$ cat src/rtl/fib_pkg.sv
// Shared widths and helpers for the Fibonacci engine (controller, datapath, stack).
// Pure declarations: no logic, no latency.
// Keeps stack entry width and occupancy-count width consistent across the blocks.
package fib_pkg;

  // Default width of one stack entry (the value of n)
  localparam int FIB_DATA_W = 8;
  // Default number of stack entries
  localparam int FIB_DEPTH  = 16;

  // Occupancy count must represent 0..depth inclusive
  function automatic int fib_cnt_w(input int depth);
    return $clog2(depth + 1);
  endfunction

  // Storage address must represent 0..depth-1; never narrower than one bit
  function automatic int fib_addr_w(input int depth);
    return (depth < 2) ? 1 : $clog2(depth);
  endfunction

  // Decoded per-edge stack operation, listed from highest to lowest priority
  typedef enum logic [2:0] {
    OP_CLR        = 3'd0,  // synchronous clear, push/pop ignored
    OP_OVERWRITE  = 3'd1,  // push&pop on non-empty: replace top in place
    OP_PUSH_EMPTY = 3'd2,  // push&pop on empty: push, flag underflow
    OP_PUSH       = 3'd3,  // push with room
    OP_PUSH_FULL  = 3'd4,  // push while full: dropped, flag overflow
    OP_POP        = 3'd5,  // pop with data
    OP_POP_EMPTY  = 3'd6,  // pop while empty: dropped, flag underflow
    OP_HOLD       = 3'd7   // nothing requested
  } stack_op_e;

endpackage

$ cat src/rtl/fib_stack_mem.sv
// Register file for the operand stack: DEPTH x DATA_W, one write port, one read port.
// Write lands on the rising edge; read is combinational from raddr.
// No backpressure; the array has no reset, so contents are don't-care until written.
module fib_stack_mem
  import fib_pkg::*;
#(
  parameter int DATA_W = FIB_DATA_W,
  parameter int DEPTH  = FIB_DEPTH,
  parameter int ADDR_W = fib_addr_w(DEPTH)
) (
  input  logic              clk,
  input  logic              we,
  input  logic [ADDR_W-1:0] waddr,
  input  logic [DATA_W-1:0] wdata,
  input  logic [ADDR_W-1:0] raddr,
  output logic [DATA_W-1:0] rdata
);

  logic [DATA_W-1:0] r_mem [DEPTH];

  // Single synchronous write port; the owner guarantees waddr < DEPTH
  always_ff @(posedge clk) begin
    if (we) begin
      r_mem[waddr] <= wdata;
    end
  end

  // Asynchronous read so the top of stack is visible without extra latency
  assign rdata = r_mem[raddr];

endmodule

$ cat src/rtl/fib_stack.sv
// LIFO operand stack holding pending n values for the recursive Fibonacci engine.
// Ops take effect on the rising edge; dout/empty/full reflect them combinationally after.
// No backpressure: over/underflowing ops are dropped and latched in sticky ovf/unf flags.
module fib_stack
  import fib_pkg::*;
#(
  parameter  int DATA_W = FIB_DATA_W,
  parameter  int DEPTH  = FIB_DEPTH,
  localparam int CNT_W  = fib_cnt_w(DEPTH)
) (
  input  logic              clk,
  input  logic              CLR,
  input  logic              clr,
  input  logic              push,
  input  logic              pop,
  input  logic [DATA_W-1:0] din,
  output logic [DATA_W-1:0] dout,
  output logic              empty,
  output logic              full,
  output logic [CNT_W-1:0]  count,
  output logic              ovf,
  output logic              unf
);

  localparam int ADDR_W = fib_addr_w(DEPTH);

  logic [CNT_W-1:0]  r_count;
  logic              r_ovf;
  logic              r_unf;

  logic              w_empty;
  logic              w_full;
  stack_op_e         w_op;
  logic [ADDR_W-1:0] w_cnt_addr;   // next free slot (valid while not full)
  logic [ADDR_W-1:0] w_top_addr;   // current top slot (valid while not empty)
  logic              w_we;
  logic [ADDR_W-1:0] w_waddr;
  logic [ADDR_W-1:0] w_raddr;
  logic [DATA_W-1:0] w_rdata;

  assign w_empty = (r_count == '0);
  assign w_full  = (r_count == CNT_W'(DEPTH));

  // Address arithmetic is done modulo 2^ADDR_W: count-1 always lies in
  // 0..DEPTH-1, so the truncated subtraction is exact even when count==DEPTH
  // wraps to zero in the low bits (power-of-two depths).
  assign w_cnt_addr = r_count[ADDR_W-1:0];
  assign w_top_addr = w_cnt_addr - ADDR_W'(1);

  // Resolve the request into exactly one operation; clr dominates everything
  always_comb begin
    w_op = OP_HOLD;
    if (clr) begin
      w_op = OP_CLR;
    end else if (push && pop) begin
      w_op = w_empty ? OP_PUSH_EMPTY : OP_OVERWRITE;
    end else if (push) begin
      w_op = w_full ? OP_PUSH_FULL : OP_PUSH;
    end else if (pop) begin
      w_op = w_empty ? OP_POP_EMPTY : OP_POP;
    end
  end

  // Write-port steering: overwrite hits the top slot, push hits the next free one
  always_comb begin
    w_we    = 1'b0;
    w_waddr = w_cnt_addr;
    unique case (w_op)
      OP_OVERWRITE: begin
        w_we    = 1'b1;
        w_waddr = w_top_addr;
      end
      OP_PUSH_EMPTY: begin
        w_we    = 1'b1;
        w_waddr = '0;
      end
      OP_PUSH: begin
        w_we    = 1'b1;
        w_waddr = w_cnt_addr;
      end
      default: begin
        w_we    = 1'b0;
        w_waddr = w_cnt_addr;
      end
    endcase
  end

  // Occupancy count and sticky error flags; popped entries stay in storage
  always_ff @(posedge clk or posedge CLR) begin
    if (CLR) begin
      r_count <= '0;
      r_ovf   <= 1'b0;
      r_unf   <= 1'b0;
    end else begin
      unique case (w_op)
        OP_CLR: begin
          r_count <= '0;
          r_ovf   <= 1'b0;
          r_unf   <= 1'b0;
        end
        OP_PUSH_EMPTY: begin
          r_count <= CNT_W'(1);
          r_unf   <= 1'b1;
        end
        OP_PUSH: begin
          r_count <= r_count + CNT_W'(1);
        end
        OP_PUSH_FULL: begin
          r_ovf   <= 1'b1;
        end
        OP_POP: begin
          r_count <= r_count - CNT_W'(1);
        end
        OP_POP_EMPTY: begin
          r_unf   <= 1'b1;
        end
        default: begin
          r_count <= r_count;
        end
      endcase
    end
  end

  // Read the top slot; park the address at zero when empty (output is masked anyway)
  assign w_raddr = w_empty ? '0 : w_top_addr;

  fib_stack_mem #(
    .DATA_W (DATA_W),
    .DEPTH  (DEPTH),
    .ADDR_W (ADDR_W)
  ) u_mem (
    .clk   (clk),
    .we    (w_we),
    .waddr (w_waddr),
    .wdata (din),
    .raddr (w_raddr),
    .rdata (w_rdata)
  );

  // Mask the read data when empty so dout never carries stale or unknown storage
  assign dout  = w_empty ? '0 : w_rdata;
  assign empty = w_empty;
  assign full  = w_full;
  assign count = r_count;
  assign ovf   = r_ovf;
  assign unf   = r_unf;

endmodule
$ cat config.mk
export PLATFORM = ihp-sg13g2
export DESIGN_NAME = fib_stack
export DESIGN_NICKNAME = d
export VERILOG_FILES = /design/src/rtl/fib_pkg.sv /design/src/rtl/fib_stack_mem.sv /design/src/rtl/fib_stack.sv
export SDC_FILE = /design/constraint.sdc
export NUM_CORES = 1
export LEC_CHECK = 0
export BUFFER_PORTS_ARGS = -buffer_cell sg13g2_buf_4
export CORE_MARGIN = 24
export CORE_UTILIZATION = 33
export DETAILED_ROUTE_END_ITERATION = 10
export GPL_ROUTABILITY_DRIVEN = 1
export SYNTH_ARGS = -nofsm -noshare
export SYNTH_HDL_FRONTEND = slang
export SYNTH_SLANG_ARGS = --single-unit
export TNS_END_PERCENT = 1
$ cat constraint.sdc
create_clock -name clk -period 2.9 [get_ports clk]
set_input_delay 0.58 -clock clk [delete_from_list [all_inputs] [get_ports clk]]
set_output_delay 0.58 -clock clk [all_outputs]
set_load 0.05 [all_outputs]
$ cat ihp-sg13g2_excerpts/config.mk
# Excerpt of ihp-sg13g2/config.mk
# A value set with ?= is a default, which the design's own settings replace.
export DONT_USE_CELLS += \
sg13g2_lgcp_1 \
sg13g2_sighold \
sg13g2_slgcp_1 \
sg13g2_dfrbp_2
export CORE_MARGIN ?= 17.5
export PLACE_DENSITY ?= 0.65
export MIN_ROUTING_LAYER    ?= Metal2
export MAX_ROUTING_LAYER    ?= Metal5
$ cat ihp-sg13g2_excerpts/tech.lef
# Excerpt of ihp-sg13g2/lef/sg13g2_tech.lef
LAYER Metal1
  TYPE ROUTING ;
  DIRECTION HORIZONTAL ;
  PITCH 0.42 ;
  WIDTH 0.16 ;
END Metal1
LAYER Metal2
  TYPE ROUTING ;
  DIRECTION VERTICAL ;
  PITCH 0.48 ;
  WIDTH 0.20 ;
END Metal2
LAYER Metal3
  TYPE ROUTING ;
  DIRECTION HORIZONTAL ;
  PITCH 0.42 ;
  WIDTH 0.20 ;
END Metal3
LAYER Metal4
  TYPE ROUTING ;
  DIRECTION VERTICAL ;
  PITCH 0.48 ;
  WIDTH 0.20 ;
END Metal4
LAYER Metal5
  TYPE ROUTING ;
  DIRECTION HORIZONTAL ;
  PITCH 0.42 ;
  WIDTH 0.20 ;
END Metal5
# Excerpt of ihp-sg13g2/lef/sg13g2_stdcell.lef
SITE CoreSite
  CLASS CORE ;
  SIZE 0.48 BY 3.78 ;
END CoreSite
$ cat ihp-sg13g2_excerpts/setRC.tcl
# Excerpt of ihp-sg13g2/setRC.tcl
# kohm/um and pF/um, for estimates until the routed wires are extracted.
set_layer_rc -layer Metal2 -resistance 2.53519E-03 -capacitance 1.69121E-04
set_layer_rc -layer Metal3 -resistance 1.54329E-03 -capacitance 1.82832E-04
set_layer_rc -layer Metal4 -resistance 6.31424E-04 -capacitance 1.66454E-04
set_layer_rc -layer Metal5 -resistance 6.84051E-04 -capacitance 8.57431E-05
set_wire_rc -signal -resistance 2.07259E-03 -capacitance 1.73072E-04
set_wire_rc -clock -resistance 2.48603E-03 -capacitance 1.44812E-04
$ cat ihp-sg13g2_excerpts/cells.lib
/* Parts of the Liberty data used for synthesis and timing (excerpt, values as in the source). It
   holds, for a selection of cell families, the type with the most instances after synthesis (run
   1). Some cells of the worst setup path after layout (run 1) are included. Delay tables are given
   for some arcs of that path, cut to the rows and columns near its slews and loads. Where several
   tables fit an arc's edges, the slowest sets its delay; tables that set no delay on this path are
   left out. The other tables are samples, cut to their first index points. Other cells, attributes
   and tables are omitted. */
/* ihp-sg13g2/lib/sg13g2_stdcell_typ_1p20V_25C.lib */
library (sg13g2_stdcell_typ_1p20V_25C) {
  delay_model : table_lookup;
  capacitive_load_unit (1,pf);
  leakage_power_unit : "1pW";
  time_unit : "1ns";
  voltage_unit : "1V";
  input_threshold_pct_fall : 50;
  input_threshold_pct_rise : 50;
  nom_temperature : 25;
  nom_voltage : 1.2;
  output_threshold_pct_fall : 50;
  output_threshold_pct_rise : 50;
  slew_lower_threshold_pct_fall : 20;
  slew_lower_threshold_pct_rise : 20;
  slew_upper_threshold_pct_fall : 80;
  slew_upper_threshold_pct_rise : 80;
  operating_conditions (sg13g2_stdcell_typ_1p20V_25C) {
    process : 1;
    temperature : 25;
    voltage : 1.2;
  }
  power_lut_template (POWER_7x7ds1) {
    variable_1 : input_transition_time;
    variable_2 : total_output_net_capacitance;
  }
  lu_table_template (TIMING_DELAY_7x7ds1) {
    variable_1 : input_net_transition;
    variable_2 : total_output_net_capacitance;
  }
  power_lut_template (passive_POWER_7x1ds1) {
    variable_1 : input_transition_time;
  }
  cell (sg13g2_a21oi_1) {
    area : 9.072;
    cell_leakage_power : 114.477;
    pin (Y) {
      direction : "output";
      function : "!((A1*A2)+B1)";
    }
    pin (A1) {
      direction : "input";
      capacitance : 0.00301392;
    }
    pin (A2) {
      direction : "input";
      capacitance : 0.00304949;
    }
    pin (B1) {
      direction : "input";
      capacitance : 0.00287829;
    }
  }
  cell (sg13g2_a221oi_1) {
    area : 14.5152;
    pin (Y) {
      direction : "output";
      function : "!((A1*A2)+(B1*B2)+C1)";
      timing () {
        related_pin : "B2";
        timing_sense : negative_unate;
        timing_type : combinational;
        when : "(A1 * !A2 * B1 * !C1)";
        cell_rise (TIMING_DELAY_7x7ds1) {
          index_1 ("0.0186, 0.0966");
          index_2 ("0.001, 0.0234");
          values ( \
            "0.107336, 0.3069", \
            "0.136267, 0.33759" \
          );
        }
      }
    }
    pin (A1) {
      direction : "input";
      capacitance : 0.00296655;
    }
    pin (A2) {
      direction : "input";
      capacitance : 0.00300247;
    }
    pin (B1) {
      direction : "input";
      capacitance : 0.00292453;
    }
    pin (B2) {
      direction : "input";
      capacitance : 0.00302059;
    }
    pin (C1) {
      direction : "input";
      capacitance : 0.0028559;
    }
  }
  cell (sg13g2_buf_4) {
    area : 14.5152;
    pin (X) {
      direction : "output";
      function : "A";
      timing () {
        related_pin : "A";
        timing_sense : positive_unate;
        timing_type : combinational;
        cell_rise (TIMING_DELAY_7x7ds1) {
          index_1 ("0.0966, 0.174, 0.3294");
          index_2 ("0.001, 0.0936");
          values ( \
            "0.112562, 0.189354", \
            "0.142069, 0.221334", \
            "0.186016, 0.270647" \
          );
        }
      }
    }
    pin (A) {
      direction : "input";
      capacitance : 0.00370215;
    }
  }
  cell (sg13g2_dfrbpq_1) {
    area : 48.9888;
    cell_leakage_power : 510.516;
    pin (Q) {
      direction : "output";
      function : "IQ";
      timing () {
        related_pin : "CLK";
        timing_sense : non_unate;
        timing_type : rising_edge;
        cell_rise (TIMING_DELAY_7x7ds1) {
          index_1 ("0.0186, 0.0966");
          index_2 ("0.001, 0.0234, 0.039");
          values ( \
            "0.156312, 0.221556, 0.264872", \
            "0.193883, 0.259702, 0.303134" \
          );
        }
      }
    }
    pin (CLK) {
      direction : "input";
      capacitance : 0.00276968;
      internal_power () {
        rise_power (passive_POWER_7x1ds1) {
          index_1 ("0.0186, 0.0966");
          values ( \
            "0.0110468, 0.0106605" \
          );
        }
      }
    }
    pin (D) {
      direction : "input";
      capacitance : 0.00141962;
    }
    pin (RESET_B) {
      direction : "input";
      capacitance : 0.00508666;
    }
    ff (IQ,IQN) {
      clear : "RESET_B'";
      clocked_on : "CLK";
      next_state : "D";
    }
  }
  cell (sg13g2_mux2_1) {
    area : 18.144;
    cell_leakage_power : 246.339;
    pin (X) {
      direction : "output";
      function : "(!S*A0)+(S*A1)";
      internal_power () {
        related_pin : "S";
        rise_power (POWER_7x7ds1) {
          index_1 ("0.0186, 0.0966, 0.174");
          index_2 ("0.001, 0.0234");
          values ( \
            "0.00907677, 0.00945737", \
            "0.00898543, 0.00934673", \
            "0.00895423, 0.00924473" \
          );
        }
      }
    }
    pin (A0) {
      direction : "input";
      capacitance : 0.00278055;
    }
    pin (A1) {
      direction : "input";
      capacitance : 0.00288461;
    }
    pin (S) {
      direction : "input";
      capacitance : 0.00505031;
    }
  }
  cell (sg13g2_nor2_1) {
    area : 7.2576;
    pin (Y) {
      direction : "output";
      function : "!(A+B)";
      timing () {
        related_pin : "B";
        timing_sense : negative_unate;
        timing_type : combinational;
        cell_fall (TIMING_DELAY_7x7ds1) {
          index_1 ("0.0186, 0.0966, 0.174");
          index_2 ("0.001, 0.0234");
          values ( \
            "0.0219387, 0.0737406", \
            "0.0431965, 0.119781", \
            "0.0545436, 0.154157" \
          );
        }
      }
    }
    pin (A) {
      direction : "input";
      capacitance : 0.00304068;
    }
    pin (B) {
      direction : "input";
      capacitance : 0.00291906;
    }
  }
  cell (sg13g2_o21ai_1) {
    area : 9.072;
    cell_leakage_power : 126.64;
    pin (Y) {
      direction : "output";
      function : "!((A1+A2)*B1)";
    }
    pin (A1) {
      direction : "input";
      capacitance : 0.00337155;
    }
    pin (A2) {
      direction : "input";
      capacitance : 0.0033406;
    }
    pin (B1) {
      direction : "input";
      capacitance : 0.00320963;
    }
  }
}
# Cells and area after synthesis (run 1), for the excerpt's cell types
# synth_cells_by_type
cell_type,n,total_area_um2
mux2_1,146,2649.0
dfrbpq_1,135,6613.5
o21ai_1,64,580.6
a21oi_1,42,381.0
nor2_1,28,203.2
a221oi_1,10,145.2
buf_4,8,116.1
types not in the excerpt (28),250,2410.4
all cells,683,13099.1

# Cell delays on the worst setup path of the routed design (run 1)
# With extracted wires. A load is pins plus wire; the timer also models wire resistance, so a delay can differ from the table's value at that load.
# layout_path_start
path_type,register to output
launch_clk_at_ns,0.3671
# layout_arcs
cell_type,arc,edge_in_out,wire_delay_in_ns,in_slew_ns,fanout,load_pF,arc_delay_ns,out_arrival_ns
dfrbpq_1,CLK->Q,rise->rise,0.0000,0.0238,6,0.0306,0.2436,0.6107
buf_1,A->X,rise->rise,0.0006,0.1294,5,0.0243,0.1608,0.7721
buf_1,A->X,rise->rise,0.0002,0.1057,7,0.0382,0.1927,0.9650
buf_2,A->X,rise->rise,0.0010,0.1613,7,0.0301,0.1596,1.1257
buf_1,A->X,rise->rise,0.0004,0.0737,5,0.0182,0.1238,1.2498
buf_1,A->X,rise->rise,0.0001,0.0821,6,0.0264,0.1512,1.4011
nand3_1,A->Y,rise->fall,0.0004,0.1140,1,0.0036,0.0910,1.4925
a221oi_1,B2->Y,fall->rise,0.0000,0.0693,1,0.0048,0.1598,1.6523
a21o_1,B1->X,rise->rise,0.0000,0.1282,2,0.0129,0.1321,1.7844
nor2_1,B->Y,rise->fall,0.0002,0.0676,1,0.0040,0.0444,1.8291
o21ai_1,A2->Y,fall->rise,0.0000,0.0308,1,0.0112,0.1353,1.9644
buf_4,A->X,rise->rise,0.0002,0.1517,1,0.0538,0.1777,2.1422
# layout_path_end
arrival_time_ns,2.1433
t_required_ns,2.3200
setup_slack_ns,0.1767

==> summary.txt, run 1 <==
STA
  – Final Hold Viols: 0
  – Worst-margin pin slew: 678 ps
  – Pins over their fanout limit: 1
  – Slew Limit Fails: 0
  – Post-layout min period: 2720 ps
  – RSZ-0062 raised after global routing: false
  – Final setup vio count: 0
  – Worst clock skew: 6.12 ps
  – Setup Total Neg Slack: 0 ps
  – Fmax: 367 MHz
  – Final Cycle Share: 93.9%
  – Max-slew headroom: 73.0%

Clock tree
  – Reg clk slew, reported paths: 20 ps
  – Clock root buffer: buf_8
  – Depth of the CTS H-tree: 5
  – Post-CTS Setup Inserts: 0
  – Sink Count: 135
  – Insertion delay to the later sink of the worst-skew pair: 370 ps
  – Clock Path Buffers: 3
  – Num CTS Buffers: 49
  – CTS tree: done

Synthesis
  – Synthesized area: 13100 um2
  – Top cells by area, synth: dfrbpq_1 50%, mux2_1 20%, o21ai_1 4.4%, a21oi_1 2.9%, buf_1 2.0%
  – Mean post-synth cell area: 19.2 um2
  – Post-synth top area share: 50.5%
  – Post-synthesis simple-gate area fraction: 10.4%
  – Top_reg_cell synth: dfrbpq_1
  – Top cell type by total area after synthesis: dfrbpq_1
  – XOR/XNOR Fraction of Synth Area: 0.222%
  – Synth warn: 1
  – #FFs+latches synth: 135
  – Fraction of the mapped netlist area in compound gates: 11.3%
  – Multiplexer share of the synthesized area: 21.1%
  – Yosys cell types: 35
  – Largest family of logic cells by synthesized area: multiplexers
  – Sequential-to-total area share from yosys stat: 50.5%
  – Number of cells produced by synthesis: 683

Detailed routing
  – DR vias: 5486
  – Drt initial violations: 302
  – Routed len/inst: 31.1 um
  – WL final: 27800 um
  – Drt drc: 0
  – First drt pass iteration count: 4
  – Routed vias/inst: 6.12
  – Routed Antenna Nets: 0

Critical path
  – Critical setup path kind: flop to primary output
  – Crit end category: primary output
  – Crit-path max FO: 7
  – Worst R2R Setup Slack: 710 ps
  – Crit path launch type: flop
  – Worst path arrival time: 2140 ps
  – Critical Path RT: 2320 ps

Finish
  – Nets: 904
  – Most frequent cells in the layout: 146 x mux2_1, 135 x dfrbpq_1, 128 x tiehi
  – Antenna cells: 0
  – Share of cells above drive strength 1: 10.4%
  – P&R area growth vs syn: 20.7%
  – Commonest non-fill, non-tap cell in the layout: mux2_1
  – Final core occ: 40.4%

Placed design
  – GPL Wtd Cong: 0.494
  – HPWL Detailed: 20400 um
  – IO Port Bufs: 29

Die
  – Rows: 52
  – Die Ht: 247 um
  – Initial core utilization: 33.5%
  – Tapcells: 0
  – Die area: 61100 um2
  – Io pins: 30
  – Core ar.: 39200 um2
  – Die W: 247 um

Hold path
  – Hold WC Path Type: flop to flop

GRT
  – Tot GR Track Use: 6.08%
  – GRT busiest layer: Metal2
  – Metal4 Use GR: 0.0141%
  – Metal3 GRT Util: 10.8%
  – Pin count of the biggest net entering global routing: 17
  – Global-route wire length before repair: 41900 um
  – GR Layer Usage Metal2: 13.7%
  – Initial antenna violation count: 0
  – GR Overflow Total: 0
  – Vias in the first global route: 5704

Run
  – Max cap viols: 0

Pwr
  – VDD IR max: 4.26 mV
  – PD cells: 351 nW/um2
  – Leakage: 1550 nW

Status
  – Outcome: finished, violations left
  – Failing checks: fanout limit
sequential cells by signal, indices dropped and copies added (netlist names):
name         count
ovf              1
unf              1
count            5
u_mem.r_mem    128
logic make-up after synthesis:
| logic type | Yosys count |
|---|---|
| AND/OR/NAND/NOR | 154 |
| AO/OA/AOI/OAI | 149 |
| multiplexers | 149 |
| flip-flops | 135 |
| buffers and inverters | 93 |
| XOR/XNOR | 2 |
| other | 1 |
metrics by stage:
stage	std cells	worst slack [ps]	hold WS, ps	cell area [um2]	total power, mW
global route	896	10.1	307	15800	5.70
detailed placement	840	494	281	14300	3.22
global placement	840	508	273	14300	3.22
floorplan	810	612	297	14000	3.09
CTS	896	84.8	287	15800	5.56
finish	896	177	289	15800	5.54
synthesized netlist by cell type, types with 2 or more instances:
| master | n |
|---|---|
| buf_1 | 36 |
| buf_2 | 22 |
| mux4_1 | 3 |
| nand2_2 | 2 |
| nor2b_1 | 7 |
| nand2b_1 | 20 |
| mux2_1 | 146 |
| nor2_1 | 28 |
| or2_1 | 13 |
| xnor2_1 | 2 |
| inv_1 | 22 |
| nand3_1 | 14 |
| dfrbpq_1 | 135 |
| a21o_1 | 9 |
| buf_8 | 4 |
| buf_4 | 8 |
| o21ai_1 | 64 |
| a221oi_1 | 10 |
| nor3_1 | 9 |
| nand3b_1 | 4 |
| nand2_1 | 36 |
| a21oi_1 | 42 |
| nor3_2 | 2 |
| or3_1 | 4 |
| a22oi_1 | 24 |
| nor4_1 | 4 |
| and2_1 | 5 |
critical path, cell delays in order (launching register included):
cell and delay, ps:
dfrbpq_1 240, buf_1 160, buf_1 190, buf_2 160, buf_1 120, buf_1 150
nand3_1 90, a221oi_1 160, a21o_1 130, nor2_1 40, o21ai_1 140, buf_4 180
final cells by class:
class,count,area [um2]
clock buffer,49,1500
clock inverter,7,38.1
fill,2393,23300
inverter,22,120
multi-input combinational,454,5650
sequential,135,6610
tie,128,929
timing repair buffer,101,954
report_power, final:
group / internal (mW) / switching [mW] / total (mW)
clock: 1.64 / 0.686 / 2.33
combinational: 0.191 / 0.253 / 0.444
sequential: 2.71 / 0.0573 / 2.77
metal layers:
layer	vias to the layer above	routed length (um)
Metal1	2799	-
Metal2	2553	13500
Metal3	134	13600
Metal4	0	741
Metal5	-	0
path summary, 6_finish.rpt:
check | start | to | cells after the start
min in group asynchronous | CLR | count[3] | 2
min reg2reg | ovf | ovf | 2
max reg2reg | count[0] | u_mem.r_mem[10][0] | 7
min | ovf | ovf | 2
max | count[2] | dout[0] | 11
max in group asynchronous | CLR | count[4] | 2
repair_timing:
action,4_1_cts,5_1_grt
resized for setup,0,4
setup endpoints to repair,0,6
hold buffers,0,0
Note: power is estimated with default switching activity, not from simulation.
==> inputs of run 2 (changes only) <==
--- a/config.mk
+++ b/config.mk
@@ -10,6 +10,7 @@
 export CORE_UTILIZATION = 33
 export DETAILED_ROUTE_END_ITERATION = 10
 export GPL_ROUTABILITY_DRIVEN = 1
+export RECOVER_POWER = 50
 export SYNTH_ARGS = -nofsm -noshare
 export SYNTH_HDL_FRONTEND = slang
 export SYNTH_SLANG_ARGS = --single-unit
==> run 2 against run 1 <==
The flow still finishes with violations (fanout limit). Clock power barely moved. Clock skew fell by 1.5 ps. Count of clock-buffer cells in the layout stayed put. Critical endpoint is now dout[7]. Largest power group unchanged. Highest routed layer unchanged.
==> summary.txt, run 2 (synthesized netlist as in run 1, its figures left out) <==
Finish
  – Nets: 904 (unchanged)
  – Antenna cells: 0 (unchanged)
  – Commonest non-fill, non-tap cell in the layout: mux2_1
  – Most frequent cells in the layout: 146 x mux2_1, 135 x dfrbpq_1, 128 x tiehi
  – Fill cells: 2404 (+0.46%)
  – P&R area growth vs syn: 20.2%
  – Reg with most FFs: u_mem.r_mem
  – Share of cells above drive strength 1: 9.15% (-1.2 points)
  – Max reg flops: 128 (unchanged)

Clock tree
  – Insertion delay to the later sink of the worst-skew pair: 370 ps (about the same)
  – Clock Path Buffers: 3 (unchanged)
  – Number of hold buffers added after CTS: 0 (unchanged)
  – Clock root buffer: buf_8
  – Reg clk slew, reported paths: 20 ps (about the same)
  – Num CTS Buffers: 49 (unchanged)
  – Sink Count: 135 (unchanged)
  – CTS tree: done
  – Depth of the CTS H-tree: 5 (unchanged)

Die
  – Die W: 247 um (unchanged)
  – Die area: 61100 um2 (unchanged)
  – Core ar.: 39200 um2 (unchanged)
  – Die Ht: 247 um (unchanged)
  – Initial core utilization: 33.5% (unchanged)
  – Io pins: 30 (unchanged)
  – Tapcells: 0 (unchanged)
  – Rows: 52 (unchanged)

Critical path
  – Crit-path max FO: 8 (+1)
  – Slowest-stage cell, CP: nor4_1
  – Worst path arrival time: 2140 ps (about the same)
  – Largest delay share family, worst path: buffers and inverters
  – Reg2reg end: u_mem.r_mem[0][4]
  – Crit end category: primary output
  – Critical Path RT: 2320 ps (about the same)
  – Worst R2R Setup Slack: 490 ps (-220 ps)
  – Buffers plus inverters on the worst setup path: 4 (-2)
  – Critical R2R Launch: count[0]
  – Worst setup path endpoint: dout[7]
  – Crit path launch type: flop
  – Critical setup path kind: flop to primary output
  – Cells along the critical path: buf_1 -> buf_1 -> nor4_1 -> nor2_1 -> buf_2 -> mux2_1 -> a21oi_1 -> a221oi_1 -> or2_1 -> buf_4
  – Most used cell, CP: buf_1
  – Worst path depth: 10 (-1)
  – R2R cell count: 8 (+1)
  – Crit path from: count[2]
  – Crit path largest cell delay: 300 ps (+60 ps)

STA
  – Worst clock skew: 4.62 ps (-1.50 ps)
  – Pins over their fanout limit: 1 (unchanged)
  – RSZ-0062 raised after global routing: false
  – Worst-margin pin slew: 761 ps (+83.9 ps)
  – Final Hold Viols: 0 (unchanged)
  – Max-slew headroom: 69.6% (-3.3 points)
  – Slew Limit Fails: 0 (unchanged)
  – Hold WS: 284 ps (-5.91 ps)
  – Fmax: 367 MHz (about the same)
  – Post-layout min period: 2720 ps (-2.15 ps)
  – Final Cycle Share: 93.8% (about the same)
  – Setup Total Neg Slack: 0 ps (unchanged)
  – Final setup vio count: 0 (unchanged)
  – Worst Slack Setup Final: 179 ps (+2.15 ps)

Pwr
  – VDD IR max: 4.26 mV (about the same)
  – Clk pwr share: 42.0% (about the same)
  – Sequential fraction of design power: 50.0% (about the same)
  – PD cells: 352 nW/um2 (+0.32%)
  – Total power: 5.54 mW (-0.11%)
  – Internal power: 4.54 mW (about the same)
  – Switch share: 17.9% (-0.033 points)
  – Leakage: 1550 nW (about the same)
  – Comb power frac: 7.9% (about the same)
  – Switching Power: 993 uW (-0.29%)

Detailed routing
  – Drt drc: 0 (unchanged)
  – Drt initial violations: 312 (+3.3%)
  – First drt pass iteration count: 4 (unchanged)
  – DR vias: 5460 (-0.47%)
  – Routed vias/inst: 6.09 (-0.47%)
  – Routed len/inst: 31.0 um (-0.19%)
  – WL final: 27800 um (-0.19%)
  – Routed Antenna Nets: 0 (unchanged)

Run
  – Max cap viols: 0 (unchanged)

Placed design
  – HPWL Detailed: 20400 um (unchanged)
  – GPL Wtd Cong: 0.494 (unchanged)
  – Post-Place Setup Slack: 494 ps (unchanged)
  – IO Port Bufs: 29 (unchanged)

GRT
  – Vias in the first global route: 5704 (unchanged)
  – GR Overflow Total: 0 (unchanged)
  – Global-route wire length before repair: 41900 um (unchanged)
  – Tot GR Track Use: 6.08% (unchanged)
  – Pin count of the biggest net entering global routing: 17 (unchanged)
  – Initial antenna violation count: 0 (unchanged)

Hold path
  – Hold WC Path Type: flop to flop

Status
  – Failing checks: fanout limit
  – Outcome: finished, violations left
-- run 2: how the worst min path moves through the flow --
| stage | start | end | slack [ps] | cells after the start |
|---|---|---|---|---|
| final | ovf | ovf | 280 | 2 |
| after floorplan | u_mem.r_mem[5][1] | u_mem.r_mem[5][1] | 300 | 1 |
| after global placement | ovf | ovf | 270 | 2 |
| after global routing | ovf | ovf | 300 | 2 |
| after detailed placement | ovf | ovf | 280 | 2 |
| after CTS | ovf | ovf | 290 | 2 |
-- run 2: timing repair --
item                       in CTS  in global routing
setup endpoints to repair       0                  6
setup buffers                   0                  0
gates resized for setup         0                  4
-- run 2: final cells by class --
type	instances	area (um2)	share of cell area, %
clock buffer	49	1500	9.56
clock inverter	7	38.1	0.242
inverter	22	120	0.761
multi-input combinational	454	5630	35.8
sequential	135	6610	42.0
tie	128	929	5.90
timing repair buffer	101	904	5.74
-- run 2: per-layer routing --
layer | part of all wire (%) | GRT usage [%] | routed length (um) | up-vias
Metal5 | 0 | 0 | 0 | -
Metal4 | 3.5 | 0.0141 | 970 | 0
Metal3 | 49 | 10.8 | 13500 | 131
Metal2 | 48 | 13.7 | 13300 | 2530
Metal1 | - | - | - | 2799
-- run 2: power groups by stage --
stage               clock network (mW)  registers [mW]  logic [mW]
floorplan                            0            2.77       0.323
global placement                     0            2.79       0.432
detailed placement                   0            2.79       0.434
CTS                               2.34            2.77       0.439
global route                      2.44            2.78       0.478
finish                            2.33            2.77       0.440
-- run 2: metrics by stage --
| stage | utilization [%] | instance area (um2) | std cells |
|---|---|---|---|
| floorplan | - | 14000 | 810 |
| global placement | 36.4 | 14300 | 840 |
| detailed placement | 36.4 | 14300 | 840 |
| CTS | 40.3 | 15800 | 896 |
| global route | 40.2 | 15700 | 896 |
| finish | 40.2 | 15700 | 896 |
-- run 2: worst reg2reg max path: cells and delay by family, from the launching register on --
| family | cells | stage delay [ps] |
|---|---|---|
| simple gates | 5 | 1390 |
| buf+inv | 2 | 450 |
| flops | 1 | 260 |
| mux | 1 | 190 |
==> inputs of run 3 (changes only) <==
==> constraint.sdc (replaced) <==
create_clock -name clk -period 2.4 [get_ports clk]
set_input_delay 0.48 -clock clk [delete_from_list [all_inputs] [get_ports clk]]
set_output_delay 0.48 -clock clk [all_outputs]
set_load 0.05 [all_outputs]
==> run 3 against run 2 <==
The run still ends with fanout limit unresolved. Total power increased by 22%. Die area unchanged. Critical path depth unchanged. Utilization increased by 0.74 points. Non-clock buffer count increased by 22. Cell area increased by 1.8%.
==> summary.txt, run 3 (synthesized netlist as in run 1, its figures left out) <==
Detailed routing
  – Drt initial violations: 289 (-7.4%)
  – WL final: 28000 um (+0.86%)
  – First drt pass iteration count: 4 (unchanged)
  – Routed length on Metal2: 13000 um (-2.2%)
  – Routed len/inst: 30.5 um (-1.6%)
  – Drt drc: 0 (unchanged)
  – Routed vias/inst: 6.16 (+1.1%)
  – DR vias: 5653 (+3.5%)
  – Detailed-routed wire length on Metal4: 1330 um (+37%)
  – Metal3 wire length: 13600 um (+1.0%)
  – Routed Antenna Nets: 0 (unchanged)

STA
  – Pins over their fanout limit: 1 (unchanged)
  – Worst clock skew: 4.33 ps (-0.291 ps)
  – Final Hold Viols: 0 (unchanged)
  – Fmax: 429 MHz
  – Worst-margin pin slew: 646 ps (-116 ps)
  – Max-slew headroom: 74.3% (+4.6 points)
  – Final setup vio count: 0 (unchanged)
  – Final Cycle Share: 97.0%
  – Slew Limit Fails: 0 (unchanged)
  – Post-layout min period: 2330 ps

Finish
  – Reg with most FFs: u_mem.r_mem
  – Most frequent cells in the layout: 146 x mux2_1, 133 x dfrbpq_1, 128 x tiehi
  – Nets: 926 (+2.4%)
  – Antenna cells: 0 (unchanged)
  – P&R area growth vs syn: 22.4%
  – Max reg flops: 128 (unchanged)
  – Layout Cell Area excl Fill: 16000 um2 (+1.8%)
  – Commonest non-fill, non-tap cell in the layout: mux2_1
  – Share of cells above drive strength 1: 12.2% (+3.0 points)

Pwr
  – Clk pwr share: 42.0% (about the same)
  – Switching Power: 1.22 mW (+23%)
  – Total power: 6.73 mW (+22%)
  – Comb power frac: 8.3% (+0.4 points)
  – PD cells: 420 nW/um2 (+19%)
  – Switch share: 18.2% (+0.24 points)
  – Sequential fraction of design power: 49.7% (-0.3 points)
  – Internal power: 5.51 mW (+21%)
  – VDD IR max: 11.2 mV (+160%)
  – Leakage: 1540 nW (-0.79%)

Critical path
  – R2R cell count: 6 (-2)
  – Worst path arrival time: 1850 ps (-290 ps)
  – Largest delay share family, worst path: buffers and inverters
  – Buffers plus inverters on the worst setup path: 4 (unchanged)
  – Crit path launch type: flop
  – Worst R2R Setup Slack: 440 ps (-50 ps)
  – Critical Path RT: 1920 ps (-400 ps)
  – Reg2reg end: u_mem.r_mem[10][3]
  – Crit path largest cell delay: 230 ps (-70 ps)
  – Crit end category: primary output
  – Slowest-stage cell, CP: dfrbpq_1
  – Critical setup path kind: flop to primary output
  – Critical R2R Launch: count[0]
  – Crit-path max FO: 7 (-1)
  – Cells along the critical path: buf_1 -> or2_2 -> a22oi_1 -> buf_4 -> buf_1 -> a221oi_1 -> a21oi_1 -> a21oi_1 -> or3_1 -> buf_4

Hold path
  – Hold path cells: 2 (unchanged)
  – Hold Path Origin: unf
  – Hold WC Path Type: flop to flop
  – Hold EP: unf

Clock tree
  – Insertion delay to the later sink of the worst-skew pair: 370 ps (about the same)
  – Depth of the CTS H-tree: 5 (unchanged)
  – Num CTS Buffers: 49 (unchanged)
  – Clock Path Buffers: 3 (unchanged)
  – Number of hold buffers added after CTS: 0 (unchanged)
  – CTS tree: done
  – Reg clk slew, reported paths: 20 ps (about the same)
  – Clock root buffer: buf_8
  – Sink Count: 135 (unchanged)

Die
  – Die area: 61100 um2 (unchanged)
  – Rows: 52 (unchanged)
  – Die Ht: 247 um (unchanged)
  – Io pins: 30 (unchanged)
  – Initial core utilization: 33.5% (unchanged)
  – Core ar.: 39200 um2 (unchanged)
  – Tapcells: 0 (unchanged)
  – Die W: 247 um (unchanged)

Placed design
  – GPL Wtd Cong: 0.502 (+1.6%)
  – Post-DP Area: 14400 um2 (+0.80%)
  – HPWL Detailed: 20700 um (+1.2%)
  – IO Port Bufs: 29 (unchanged)

GRT
  – Pin count of the biggest net entering global routing: 17 (unchanged)
  – GR Overflow Total: 0 (unchanged)
  – Tot GR Track Use: 6.14% (+0.061 points)
  – Initial antenna violation count: 0 (unchanged)
  – Vias in the first global route: 5928 (+3.9%)
  – Global-route wire length before repair: 42600 um (+1.5%)

Run
  – Max cap viols: 0 (unchanged)

Status
  – Outcome: finished, violations left
  – Failing checks: fanout limit
run 3: cell count changes in the layout (fill, tap and decap cells not counted), moves of 2 or more:
cell and change:
nor2_2 +2, dfrbpq_1 -2, dfrbpq_2 +2, buf_2 +9, buf_4 +5, nand2_2 +5, nor2_1 -2, buf_1 +7
nand2_1 -5
run 3: worst max-delay path by stage:
stage	from	to	slack, ps	depth (start not counted)
global route	count[1]	dout[1]	-20	10
floorplan	count[2]	dout[2]	210	8
finish	count[1]	dout[1]	70	10
global placement	count[2]	dout[7]	280	9
CTS	count[3]	dout[1]	-40	8
detailed placement	count[2]	dout[7]	260	9
run 3: cell type report:
class,count,area (um2)
sequential,135,6620
inverter,22,122
clock inverter,7,38.1
clock buffer,49,1500
multi-input combinational,454,5690
fill,2376,23100
timing repair buffer,123,1130
tie,128,929
run 3: layer usage:
metal | global-route usage, % | vias to the layer above | share of wire, %
Metal1 | - | 2860 | -
Metal2 | 13.7 | 2604 | 46
Metal3 | 10.9 | 184 | 49
Metal4 | 0.289 | 5 | 4.7
Metal5 | 0 | - | 0.11
run 3: stage by stage:
step                      worst slack (ps)  util, %  setup TNS (ps)  hold WS [ps]  instances
after floorplan                        212        -               0           297        810
after global placement                 279     36.7               0           274        854
after detailed placement               262     36.7               0           278        854
after CTS                            -40.0     40.8           -83.5           267        911
after global routing                 -22.5     40.9           -22.5           266        918
final                                 71.2     40.9               0           280        918
run 3: power by group through the flow:
| stage | clock [mW] | combinational (mW) | sequential [mW] |
|---|---|---|---|
| after floorplan | 0 | 0.390 | 3.35 |
| after global placement | 0 | 0.534 | 3.37 |
| after detailed placement | 0 | 0.535 | 3.37 |
| after CTS | 2.84 | 0.542 | 3.35 |
| after global routing | 2.95 | 0.607 | 3.36 |
| final | 2.83 | 0.558 | 3.35 |
run 3: repair_timing:
item,4_1_cts,5_1_grt
setup endpoints to repair,7,8
setup buffers,1,7
pin swaps,1,5
gates resized for setup,7,28
run 3: tightest hold or removal path, stage by stage, from the launching register on:
cell and delay [ps]:
dfrbpq_1 170, a21oi_1 50, nor2_1 30
